<file path="config.mk">
export PLATFORM = ihp-sg13g2
export DESIGN_NAME = max_count_n
export DESIGN_NICKNAME = d
export VERILOG_FILES = /design/src/rtl/max_count_n.sv
export SDC_FILE = /design/constraint.sdc
export NUM_CORES = 1
export LEC_CHECK = 0
export ABC_CLOCK_PERIOD_IN_PS = 3240
export BUFFER_PORTS_ARGS = -buffer_cell sg13g2_buf_1
export CORE_ASPECT_RATIO = 0.6
export CORE_MARGIN = 22
export CORE_UTILIZATION = 54
export DETAILED_ROUTE_END_ITERATION = 16
export HOLD_SLACK_MARGIN = 0.03
export PLACE_DENSITY = 0.81
export SETUP_SLACK_MARGIN = 0.3
export SYNTH_ARGS = -nofsm -noshare
export SYNTH_HDL_FRONTEND = slang
export SYNTH_SLANG_ARGS = --single-unit
</file>
<file path="constraint.sdc">
create_clock -name clock -period 3.24 [get_ports clock]
set_input_delay 0.162 -clock clock [delete_from_list [all_inputs] [get_ports clock]]
set_output_delay 0.162 -clock clock [all_outputs]
set_load 0.1 [all_outputs]
</file>
<file path="src/rtl/max_count_n.sv">
// N-channel max/min capture over a shared rfd/dav handshake, followed by a
// pulse train on out whose length equals the captured value.
module max_count_n #(
  parameter int unsigned N = 4,
  parameter int unsigned W = 8
) (
  input  logic           clock,
  input  logic           reset,
  output logic           rfd,
  input  logic [N-1:0]   dav,
  input  logic [N*W-1:0] x,
  input  logic [N-1:0]   mask,
  input  logic           mode,
  output logic           out,
  output logic [W-1:0]   value,
  output logic           busy
);

  typedef enum logic [1:0] {IDLE, WAIT, EMIT} state_t;

  localparam logic [W-1:0] ONE = W'(1);

  state_t       state;
  logic [W-1:0] cnt;
  logic [N-1:0] mask_q;
  logic         all_high;
  logic         all_low_q;
  logic [W-1:0] best;
  logic [W-1:0] cand;

  assign all_high  = (&(dav | ~mask)) && (|mask);
  // The return phase is judged against the channel set that took part in the capture.
  assign all_low_q = ~|(dav & mask_q);

  // Chained compare/select; a disabled channel 0 seeds the chain with the
  // neutral value so it can never win against an enabled channel.
  always_comb begin
    best = mask[0] ? x[W-1:0] : (mode ? '1 : '0);
    cand = '0;
    for (int unsigned i = 1; i < N; i++) begin
      cand = x[i*W +: W];
      if (mask[i] && (mode ? (cand < best) : (cand > best)))
        best = cand;
    end
  end

  always_ff @(posedge clock) begin
    if (reset) begin
      state  <= IDLE;
      rfd    <= 1'b1;
      out    <= 1'b0;
      value  <= '0;
      busy   <= 1'b0;
      cnt    <= '0;
      mask_q <= '0;
    end else begin
      case (state)
        IDLE: begin
          if (all_high) begin
            value  <= best;
            cnt    <= best;
            mask_q <= mask;
            rfd    <= 1'b0;
            busy   <= 1'b1;
            state  <= WAIT;
          end
        end
        WAIT: begin
          if (all_low_q) begin
            if (cnt != '0) begin
              out   <= 1'b1;
              state <= EMIT;
            end else begin
              rfd   <= 1'b1;
              busy  <= 1'b0;
              state <= IDLE;
            end
          end
        end
        EMIT: begin
          cnt <= cnt - ONE;
          if (cnt == ONE) begin
            out   <= 1'b0;
            rfd   <= 1'b1;
            busy  <= 1'b0;
            state <= IDLE;
          end
        end
        default: state <= IDLE;
      endcase
    end
  end

endmodule

</file>
==> key figures, run 1 <==
Synthesis
  – Leading cell types by count after synthesis: nand2_1 (55), o21ai_1 (43), a21oi_1 (38)
  – Post-synthesis sequential area ratio: 22.8%
  – Seq cells post-synth: 25
  – Syn Inst Count: 450
  – Top cells by area, synth: dfrbpq_1 (23%), nand2_1 (7.4%), o21ai_1 (7.3%), a21oi_1 (6.4%), mux2_1 (4.7%)
  – Top cell type's share of synthesized area: 22.8%
  – Ys flop type: dfrbpq_1
  – Area leader, netlist: dfrbpq_1
  – Ys Warns: 1
  – Unique cell type count in the Yosys netlist: 35
  – Avg Synthesized Cell Area: between 10 and 15 sq um
  – Most frequent cell after synthesis: nand2_1
  – Netlist Area Pre-Place: ~0.0054 sq mm

Timing
  – Slew HR: 79.4%
  – Min Tclk post-route: 3.13 ns
  – Final setup fails: 0
  – Max-fanout violation count: 0
  – Fin. Hold Viols: 0
  – Worst slew pin tran: 0.517 ns
  – Unrepaired setup endpoints after global routing: yes
  – TNS Setup: 0 ns
  – FMAX: 0.319 GHz
  – Skew final: 0.00417 ns
  – Slew Limit Fails: 0
  – Final cycle utilization of the critical path: 96.6%

Run
  – Max Cap Viol: 0

Clocking
  – Worst-Skew Late Latency: about 0.2 ns
  – Clock Root Buffer: buf_4
  – CTS tree: built
  – Clock Tree Buf Depth: 2
  – Worst-path clk slew: approximately 0.050 ns
  – Clock Sinks: 25
  – H-tree levels: 2
  – CTS Buf Count: 5

Floorplan
  – Initial core utilization: a little under three fifths
  – TAP cells: 0
  – # rows: 20
  – Total Die Area: 0.0209 sq mm
  – Die Y: 121 microns
  – # IOs: 54
  – Core area: 0.00969 sq mm
  – Die Span X: between 150 and 200 microns

Critical path
  – Worst setup EP type: flip-flop
  – Cell Chain, Critical Path: buf_2 > and3_1 > o21ai_1 > buf_1 > buf_1 > a22oi_1 > nand2_1 > nand3_1 > buf_2 > buf_1 > a221oi_1 > buf_2 > xor2_1 > nor4_2 > nand4_1 > nand3b_1 > buf_8 > mux2_2 > xor2_1 > o21ai_1 > a21o_1 > buf_2 > nand4_1 > nand3_1
  – Crit path max-delay cell type: mux2_2
  – Crit Path Class: primary input to flip-flop
  – CP max stage delay: 0.19 ns
  – Critical path arrival: around 3.2 ns
  – Most used cell along the critical path: buf_2
  – Critical Path RT: 3.31 ns
  – CP Launch Type: primary input
  – Max FO, Critical Path: 7

Pwr
  – Pwr Density: 170 mW/mm^2
  – Worst VDD drop: around 1.8 mV
  – Leakage: 0.230 uW
  – Total power: 1130 uW

Detailed routing
  – Residual DRC: 0
  – Final WL: 13900 microns
  – Iter 0 DRT Violations: 200
  – Pre-Repair DR Iteration Count: 5
  – Via Count: 3657
  – DR WL/cell: between 20 and 25 microns
  – Final ANT Viol Nets: 0
  – Drt via density: 6.22

Global route
  – GR peak layer: Metal2
  – Overall Global Routing Usage: 8.74%
  – GRT Metal4 Usage: 0.0452%
  – First-pass GRT wire length: approximately 21000 microns
  – Vias in the first global route: 3617
  – Metal3 usage: 16.4%
  – Gr ovfl total: 0
  – Largest net degree at the start of global routing: 9
  – Initial antenna violation count: 0
  – Grt Metal2 use: 18.7%

Run status
  – Outcome: finished, final reports clean

Cells and area
  – Finished Layout Cells: 588
  – Area Growth Syn to Fin: 23.5%
  – Antenna diode count: 0
  – Share of cells above drive strength 1: between 10% and 20%
  – Final Net Count: between 600 and 700

Place
  – DP HPWL: 10900 microns
  – Port buffer count: 53
  – Placed insts: 539
  – RD Place Congestion: 0.530

Hold path
  – HP Class: primary input to flip-flop
-- worst paths after layout --
kind / to / depth (start not counted) / startpoint / slack [ns]
worst max register to register: busy$_SDFFE_PP0P_ / 8 / cnt[4]$_SDFFE_PP0P_ / 1.79
worst min register to register: mask_q[1]$_SDFFE_PP0P_ / 2 / mask_q[1]$_SDFFE_PP0P_ / 0.31
worst min-delay path: mask_q[1]$_SDFFE_PP0P_ / 2 / reset / 0.14
worst max-delay path: value[4]$_SDFFE_PP0P_ / 24 / mode / 0.11
-- sequential cells by signal, summed over array words and instances (netlist names) --
register  flops
busy          1
cnt           8
mask_q        4
out           1
rfd           1
state         2
value         8
-- cell families (layout without fill, tap and decap cells) --
family / count (synthesis) / after routing / synth area share [%]
simple gates: 220 / 220 / 37.0
other cells: 1 / 25 / 0.135
buf+inv: 61 / 175 / 9.60
compound gates: 110 / 110 / 20.5
mux: 15 / 15 / 5.11
flops: 25 / 25 / 22.8
xor+xnor: 18 / 18 / 4.87
-- routing by layer --
layer | up-vias | wire length, microns
Metal3 | 186 | 7160
Metal4 | 4 | 802
Metal1 | 1839 | -
Metal2 | 1628 | 5920
Metal5 | - | 30
-- cell usage in the layout (no fill, tap or decap), types with 3 or more instances in the layout --
cell type and count:
buf_1 106, nand2_1 54, o21ai_1 43, a21oi_1 33, nor2_1 29, inv_1 27, nand3_1 27, nand2b_1 25
dfrbpq_1 25, tiehi 25, buf_2 23, nand4_1 18, xnor2_1 14, nor3_1 14, mux2_1 13, a22oi_1 12
a221oi_1 11, nor2b_1 10, or2_1 10, and2_1 7, buf_4 7, buf_8 7, a21o_1 6, a21oi_2 5
nor4_2 4, xor2_1 4, nor4_1 4, and3_1 3, buf_16 3
-- final cells by class --
| cell class | instances | area (sq um) |
|---|---|---|
| repair buffers | 141 | 1310 |
| clock inverters | 3 | 16.3 |
| clock buffers | 5 | 72.6 |
| multi-input cells | 363 | 3680 |
| tie cells | 25 | 181 |
| fillers | 495 | 3060 |
| flip-flops and latches | 25 | 1220 |
| inverters | 26 | 145 |
-- report_power, final --
group	internal [uW]	total (uW)	switching (uW)
logic	196	502	306
clock network	59.9	129	68.6
registers	473	495	21.8
-- metrics by stage --
stage	util, %	setup WS (ns)	hold slack (ns)	instance area, sq um
floorplan	-	0.266	0.268	5640
global placement	61.5	-0.0177	0.288	5960
detailed placement	61.5	-0.197	0.297	5960
CTS	66.1	0.219	0.141	6400
global route	68.4	-0.117	0.149	6630
finish	68.4	0.110	0.137	6630
-- critical path, delay by kind of cell --
family | cells | cell delay [ns]
simple gates | 8 | 1.00
buf+inv | 8 | 0.84
mux | 1 | 0.19
xor+xnor | 2 | 0.22
compound gates | 5 | 0.78
-- what timing repair did --
item                                    CTS  global route
endpoints found under the setup margin   16            16
setup buffers                            29            12
pin swaps                                38            46
gates resized for setup                  29            21
hold buffers                              0             0
endpoints found under the hold margin     0             0
Note: power is estimated with default switching activity, not from simulation.
==> inputs of run 2 (changes only) <==
--- a/config.mk
+++ b/config.mk
@@ -5,14 +5,16 @@
 export SDC_FILE = /design/constraint.sdc
 export NUM_CORES = 1
 export LEC_CHECK = 0
+export ABC_AREA = 1
 export ABC_CLOCK_PERIOD_IN_PS = 3240
 export BUFFER_PORTS_ARGS = -buffer_cell sg13g2_buf_1
 export CORE_ASPECT_RATIO = 0.6
 export CORE_MARGIN = 22
-export CORE_UTILIZATION = 54
+export CORE_UTILIZATION = 52
 export DETAILED_ROUTE_END_ITERATION = 16
 export HOLD_SLACK_MARGIN = 0.03
-export PLACE_DENSITY = 0.81
+export PLACE_DENSITY = 0.8
+export REMOVE_ABC_BUFFERS = 1
 export SETUP_SLACK_MARGIN = 0.3
 export SYNTH_ARGS = -nofsm -noshare
 export SYNTH_HDL_FRONTEND = slang
==> run 2 against run 1 <==
  * Clock power is essentially flat
  * Global-route usage down 0.63 points
  * Power rose by 52%
  * Critical path type unchanged
  * Critical path depth up 17
  * Sequential power increased by 28%
  * The run now ends with setup timing unresolved
  * Setup slack got worse by 0.14 ns
  * Design area fell by 7.5%
  * Non-clock buffer count is 19 lower
  * Fmax decreased by 4.4%
  * Die area down 8.8%
  * Final cell count down 3.6%
==> key figures, run 2 <==
Timing
  – Fin worst setup slack: -0.0343 ns (was 0.110 ns)
  – Max-fanout violation count: 0 (unchanged)
  – Final setup fails: 6 (was 0)
  – Min Tclk post-route: 3.27 ns (was 3.13 ns)
  – Fin. Hold Viols: 0 (unchanged)
  – FMAX: 0.305 GHz (was 0.319 GHz)
  – Slew HR: 83.0% (was 79.4%)
  – Hold WS: 0.161 ns (was 0.137 ns)
  – Slew Limit Fails: 0 (unchanged)
  – Final cycle utilization of the critical path: 101% (was 96.6%)
  – Skew final: 0.00576 ns (was 0.00417 ns)
  – Unrepaired setup endpoints after global routing: yes (unchanged)
  – Worst slew pin tran: 0.425 ns (was 0.517 ns)

Detailed routing
  – Drt via density: 5.71 (was 6.22)
  – DR WL/cell: 22.5 microns (was 23.7 microns)
  – Iter 0 DRT Violations: 219 (was 200)
  – Final WL: 12800 microns (was 13900 microns)
  – Residual DRC: 0 (unchanged)
  – Final ANT Viol Nets: 0 (unchanged)
  – Via Count: 3238 (was 3657)
  – Pre-Repair DR Iteration Count: 4 (was 5)

Floorplan
  – Initial core utilization: 55.3% (was 55.4%)
  – Core area: 0.00816 sq mm (was 0.00969 sq mm)
  – # rows: 18 (was 20)
  – TAP cells: 0 (unchanged)
  – Total Die Area: 0.0191 sq mm (was 0.0209 sq mm)
  – Die Y: 116 microns (was 121 microns)
  – Die Span X: 164 microns (was 173 microns)
  – # IOs: 54 (unchanged)

Clocking
  – Worst-Skew Late Latency: 0.20 ns (about the same)
  – Hold-fix buffers at CTS: 0 (unchanged)
  – CTS Buf Count: 5 (unchanged)
  – Clock Tree Buf Depth: 2 (unchanged)
  – Clock Root Buffer: buf_4 (unchanged)
  – Clock Sinks: 25 (unchanged)
  – CTS tree: built (unchanged)
  – Worst-path clk slew: 0.05 ns (about the same)
  – H-tree levels: 2 (unchanged)

Run status
  – Outcome: finished, violations left (was finished, final reports clean)
  – Failing checks: setup timing

Synthesis
  – Post-synthesis sequential area ratio: 27.1% (was 22.8%)
  – Area leader, netlist: dfrbpq_1 (unchanged)
  – Leading cell types by count after synthesis: nand2_1 (119), nand3_1 (51), inv_1 (47) (was nand2_1 (55), o21ai_1 (43), a21oi_1 (38))
  – Seq cells post-synth: 25 (unchanged)
  – Most frequent cell after synthesis: nand2_1 (unchanged)
  – Unique cell type count in the Yosys netlist: 28 (was 35)
  – Netlist Area Pre-Place: 0.00452 sq mm (was 0.00537 sq mm)
  – Ys Warns: 1 (unchanged)
  – Top cells by area, synth: dfrbpq_1 (27%), nand2_1 (19%), nand3_1 (10%), a21oi_1 (8.0%), inv_1 (5.7%) (was dfrbpq_1 (23%), nand2_1 (7.4%), o21ai_1 (7.3%), a21oi_1 (6.4%), mux2_1 (4.7%))
  – Syn Inst Count: 421 (was 450)
  – Avg Synthesized Cell Area: 10.7 sq um (was 11.9 sq um)
  – Top cell type's share of synthesized area: 27.1% (was 22.8%)
  – Ys flop type: dfrbpq_1 (unchanged)

Cells and area
  – Design area: 0.00613 sq mm (was 0.00663 sq mm)
  – Final Net Count: 609 (was 630)
  – Share of cells above drive strength 1: 21.0% (was 10.4%)
  – Layout fillers: 387 (was 495)
  – Finished Layout Cells: 567 (was 588)
  – Biggest regs: cnt x8, value x8, mask_q x4 (unchanged)
  – Commonest non-fill, non-tap cells in the layout: buf_1 (104), nand2_1 (72), nand2_2 (60), nand3_1 (51), inv_1 (50) (was buf_1 (106), nand2_1 (54), o21ai_1 (43), a21oi_1 (33), nor2_1 (29))
  – Antenna diode count: 0 (unchanged)
  – Leading cell type in the layout, fill and taps excluded: buf_1 (unchanged)
  – Area Growth Syn to Fin: 35.6% (was 23.5%)

Global route
  – Overall Global Routing Usage: 8.10% (was 8.74%)
  – Gr ovfl total: 0 (unchanged)
  – Initial antenna violation count: 0 (unchanged)
  – First-pass GRT wire length: 18300 microns (was 21200 microns)
  – Largest net degree at the start of global routing: 9 (unchanged)
  – Vias in the first global route: 3102 (was 3617)

Place
  – RD Place Congestion: 0.521 (was 0.530)
  – DP HPWL: 9050 microns (was 10900 microns)
  – Cell Area, Placed: 0.00522 sq mm (was 0.00596 sq mm)
  – Port buffer count: 53 (unchanged)
  – Placed insts: 516 (was 539)
  – Setup WS pre-CTS: -0.253 ns (was -0.197 ns)

Critical path
  – Crit path depth: 41 (was 24)
  – Critical Path RT: 3.32 ns (was 3.31 ns)
  – Max FO, Critical Path: 8 (was 7)
  – Crit Path Class: primary input to flip-flop (unchanged)
  – Most used cell along the critical path: nand2_2 (was buf_2)
  – Crit path max-delay cell type: xnor2_1 (was mux2_2)
  – Critical path arrival: 3.36 ns (was 3.20 ns)
  – CP max stage delay: 0.17 ns (was 0.19 ns)
  – Reg2Reg Depth: 11 (was 8)
  – Worst setup EP type: flip-flop (unchanged)
  – Buffers & Inverters on Critical Path: 6 (was 8)
  – CP Launch Type: primary input (unchanged)
  – Top Family by Delay on Critical Path: simple AND/OR/NAND/NOR gates (unchanged)

Hold path
  – HP Class: primary input to flip-flop (unchanged)
  – Worst Hold Path Cells: 2 (unchanged)

Pwr
  – Leakage: 0.169 uW (was 0.230 uW)
  – Worst VDD drop: 4.44 mV (was 1.79 mV)
  – Total power: 1710 uW (was 1130 uW)
  – Pwr Density: 279 mW/mm^2 (was 170 mW/mm^2)

Run
  – Max Cap Viol: 0 (unchanged)
run 2: worst paths after layout:
path	from	end	slack, ns
min reg2reg	out$_SDFFE_PP0P_	out$_SDFFE_PP0P_	0.30
min	reset	busy$_SDFFE_PP0P_	0.16
max reg2reg	cnt[4]$_SDFFE_PP0P_	value[4]$_SDFFE_PP0P_	1.19
max	mask[0]	cnt[3]$_SDFFE_PP0P_	-0.03
run 2: where the power goes:
group	switching [uW]	internal (uW)	total (uW)
combinational	642	301	943
clock	72.1	59.9	132
sequential	53.1	579	632
total	767	940	1710
run 2: cell type report:
cell class	instances	area (sq um)	share of cell area, %
Tie cell	25	181	2.96
Inverter	48	274	4.47
Clock inverter	3	16.3	0.267
Timing Repair Buffer	122	1110	18.2
Multi-Input combinational cell	339	3240	52.9
Sequential cell	25	1220	20.0
Clock buffer	5	72.6	1.18
run 2: cell families (layout without fill, tap and decap cells):
logic type / count (synthesis) / in the layout / synth area share (%)
flip-flops: 25 / 25 / 27.1
AO/OA/AOI/OAI: 68 / 68 / 13.9
other: 1 / 25 / 0.161
XOR/XNOR: 11 / 11 / 3.53
AND/OR/NAND/NOR: 260 / 260 / 47.7
buffers and inverters: 56 / 178 / 7.63
run 2: metrics by stage:
stage | TNS (ns) | util [%]
floorplan | 0 | -
global placement | -0.270 | 64.0
detailed placement | -3.64 | 64.0
CTS | 0 | 70.3
global route | -3.34 | 75.0
finish | -0.106 | 75.0
run 2: worst reg2reg max path: stages, from the launching register on:
cell      delay (ns)
dfrbpq_1        0.22
nor4_1          0.27
nand4_1         0.19
nand2_1         0.08
nand2_1         0.06
nor2_1          0.10
inv_1           0.06
nor3_1          0.28
buf_1           0.25
buf_1           0.24
o21ai_1         0.11
a21oi_2         0.07
run 2: per-layer routing:
| metal | vias to the layer above | wire (microns) | track usage [%] |
|---|---|---|---|
| Metal4 | 0 | 941 | 0.352 |
| Metal3 | 168 | 5620 | 13.9 |
| Metal1 | 1644 | - | - |
| Metal5 | - | 0 | 0 |
| Metal2 | 1426 | 6200 | 18.7 |
run 2: timing repair:
item,4_1_cts,5_1_grt
setup endpoints to repair,16,16
setup buffers,26,17
cloned,0,0
gates resized for setup,50,51
pin swaps,25,33
==> inputs of run 3 (changes only) <==
--- a/config.mk
+++ b/config.mk
@@ -11,9 +11,11 @@
 export CORE_ASPECT_RATIO = 0.6
 export CORE_MARGIN = 22
 export CORE_UTILIZATION = 52
+export CTS_CLUSTER_SIZE = 7
 export DETAILED_ROUTE_END_ITERATION = 16
 export HOLD_SLACK_MARGIN = 0.03
 export PLACE_DENSITY = 0.8
+export RECOVER_POWER = 100
 export REMOVE_ABC_BUFFERS = 1
 export SETUP_SLACK_MARGIN = 0.3
 export SYNTH_ARGS = -nofsm -noshare
==> constraint.sdc (replaced) <==
create_clock -name clock -period 3.24 [get_ports clock]
set_input_delay 0.324 -clock clock [delete_from_list [all_inputs] [get_ports clock]]
set_output_delay 0.324 -clock clock [all_outputs]
set_load 0.1 [all_outputs]
==> run 3 against run 2 <==
  * The run still ends with setup timing unresolved
  * Setup slack worse by 0.23 ns
  * Sequential power about the same
  * Flip-flop and latch count is the same
  * Critical path depth up 1
  * Register-to-register slack lost 0.05 ns
  * Sequential share of layout area is 0.85 points lower
  * Highest routed layer is now Metal5
==> key figures, run 3 (synthesis gave the netlist of run 2 again) <==
Place
  – Cell Area, Placed: 0.00556 sq mm (was 0.00522 sq mm)
  – RD Place Congestion: 0.525 (was 0.521)
  – Port buffer count: 53 (unchanged)
  – DP HPWL: 9430 microns (was 9050 microns)
  – Placed insts: 562 (was 516)

Floorplan
  – Die Y: 116 microns (unchanged)
  – TAP cells: 0 (unchanged)
  – # rows: 18 (unchanged)
  – Core area: 0.00816 sq mm (unchanged)
  – Initial core utilization: 55.3% (unchanged)
  – Total Die Area: 0.0191 sq mm (unchanged)
  – Die Span X: 164 microns (unchanged)
  – # IOs: 54 (unchanged)

Clocking
  – CTS Buf Count: 5 (unchanged)
  – Worst-path clk slew: 0.05 ns (about the same)
  – H-tree levels: 2 (unchanged)
  – CTS tree: built (unchanged)
  – Worst-Skew Late Latency: 0.20 ns (about the same)
  – Clock Root Buffer: buf_4 (unchanged)
  – Clock Tree Buf Depth: 2 (unchanged)
  – Clock Sinks: 25 (unchanged)

Cells and area
  – Biggest regs: cnt x8, value x8, mask_q x4 (unchanged)
  – Final Net Count: 663 (was 609)
  – Area Growth Syn to Fin: 41.6% (was 35.6%)
  – Leading cell type in the layout, fill and taps excluded: buf_1 (unchanged)
  – Commonest non-fill, non-tap cells in the layout: buf_1 (152), nand2_1 (87), nand3_1 (51), inv_1 (48), nand2_2 (45) (was buf_1 (104), nand2_1 (72), nand2_2 (60), nand3_1 (51), inv_1 (50))
  – Finished Layout Cells: 621 (was 567)
  – Layout fillers: 356 (was 387)
  – Share of cells above drive strength 1: 17.6% (was 21.0%)
  – Design area: 0.00640 sq mm (was 0.00613 sq mm)
  – Antenna diode count: 0 (unchanged)

Global route
  – Vias in the first global route: 3364 (was 3102)
  – Largest net degree at the start of global routing: 9 (unchanged)
  – Overall Global Routing Usage: 9.14% (was 8.10%)
  – First-pass GRT wire length: 20400 microns (was 18300 microns)
  – Gr ovfl total: 0 (unchanged)
  – Initial antenna violation count: 0 (unchanged)

Timing
  – Worst slew pin tran: 0.428 ns (was 0.425 ns)
  – Unrepaired setup endpoints after global routing: yes (unchanged)
  – Slew HR: 82.9% (was 83.0%)
  – Slew Limit Fails: 0 (unchanged)
  – Min Tclk post-route: 3.51 ns (was 3.27 ns)
  – FMAX: 0.285 GHz (was 0.305 GHz)
  – Skew final: 0.00838 ns (was 0.00576 ns)
  – Hold WS: 0.292 ns (was 0.161 ns)
  – Final setup fails: 16 (was 6)
  – Max-fanout violation count: 0 (unchanged)
  – Fin worst setup slack: -0.266 ns (was -0.0343 ns)
  – Fin. Hold Viols: 0 (unchanged)
  – Final cycle utilization of the critical path: 108% (was 101%)

Critical path
  – Max FO, Critical Path: 8 (unchanged)
  – Top Family by Delay on Critical Path: simple AND/OR/NAND/NOR gates (unchanged)
  – Crit Path Class: primary input to flip-flop (unchanged)
  – CP Launch Type: primary input (unchanged)
  – Worst setup EP type: flip-flop (unchanged)
  – Buffers & Inverters on Critical Path: 6 (unchanged)
  – Most used cell along the critical path: nand2_2 (unchanged)
  – Critical Path RT: 3.31 ns (was 3.32 ns)
  – Critical path arrival: 3.58 ns (was 3.36 ns)
  – CP max stage delay: 0.15 ns (was 0.17 ns)
  – Crit path max-delay cell type: o21ai_1 (was xnor2_1)

Pwr
  – Worst VDD drop: 4.57 mV (was 4.44 mV)
  – Pwr Density: 274 mW/mm^2 (was 279 mW/mm^2)
  – Leakage: 0.155 uW (was 0.169 uW)

Detailed routing
  – Via Count: 3595 (was 3238)
  – Drt via density: 5.79 (was 5.71)
  – Final ANT Viol Nets: 0 (unchanged)
  – Iter 0 DRT Violations: 314 (was 219)
  – Residual DRC: 0 (unchanged)
  – Final WL: 14100 microns (was 12800 microns)
  – DR WL/cell: 22.7 microns (was 22.5 microns)
  – Pre-Repair DR Iteration Count: 5 (was 4)

Hold path
  – HP Class: flip-flop to flip-flop (was primary input to flip-flop)

Run
  – Max Cap Viol: 0 (unchanged)

Run status
  – Outcome: finished, violations left (unchanged)
  – Failing checks: setup timing (unchanged)
-- run 3: layout make-up --
type	instances	area [sq um]	share of cell area (%)
Clock inverter	3	16.3	0.255
Sequential cell	25	1220	19.1
Multi-Input combinational cell	339	3170	49.5
Tie cell	25	181	2.84
Clock buffer	5	72.6	1.13
Inverter	48	278	4.34
Timing Repair Buffer	176	1460	22.8
-- run 3: timing repair --
action                                  in CTS  in global routing
gates resized for setup                     54                 27
pin swaps                                   25                 29
setup buffers                               29                 22
hold buffers                                 0                  0
endpoints found under the setup margin      16                 16
-- run 3: report_power, final --
part | switching, uW | internal (uW)
Sequential | 54.0 | 578
Combinational | 669 | 315
Clock | 74.3 | 60.0
-- run 3: final timing paths --
check	endpoint	slack (ns)	cells after the start	start
worst max-delay path	cnt[2]$_SDFFE_PP0P_	-0.27	42	mode
worst min-delay path	out$_SDFFE_PP0P_	0.29	2	out$_SDFFE_PP0P_
worst max register to register	value[7]$_SDFFE_PP0P_	1.14	11	cnt[4]$_SDFFE_PP0P_
worst min register to register	out$_SDFFE_PP0P_	0.29	2	out$_SDFFE_PP0P_
-- run 3: through the flow --
| step | power [uW] | utilization [%] | TNS [ns] | setup WS, ns |
|---|---|---|---|---|
| floorplan | 1230 | - | 0 | 0.303 |
| global placement | 1440 | 68.1 | -1.70 | -0.129 |
| detailed placement | 1460 | 68.1 | -5.33 | -0.358 |
| CTS | 1660 | 75.1 | 0 | 0.0661 |
| global route | 1840 | 78.4 | -6.96 | -0.520 |
| finish | 1750 | 78.4 | -3.32 | -0.266 |
-- run 3: worst reg2reg max path, stage delays in order (launching register included) --
cell      delay (ns)
dfrbpq_1        0.23
nor4_1          0.28
nand4_1         0.19
nand2_1         0.09
nand2_1         0.06
nor2_1          0.11
inv_1           0.07
nor3_1          0.25
buf_1           0.25
buf_1           0.24
o21ai_1         0.13
a21oi_2         0.08
-- run 3: routing by layer --
layer	vias to the layer above	routed length, microns	GRT usage (%)
Metal4	7	1620	0.634
Metal2	1569	6320	21.2
Metal1	1754	-	-
Metal3	265	6110	15.4
Metal5	-	60	0
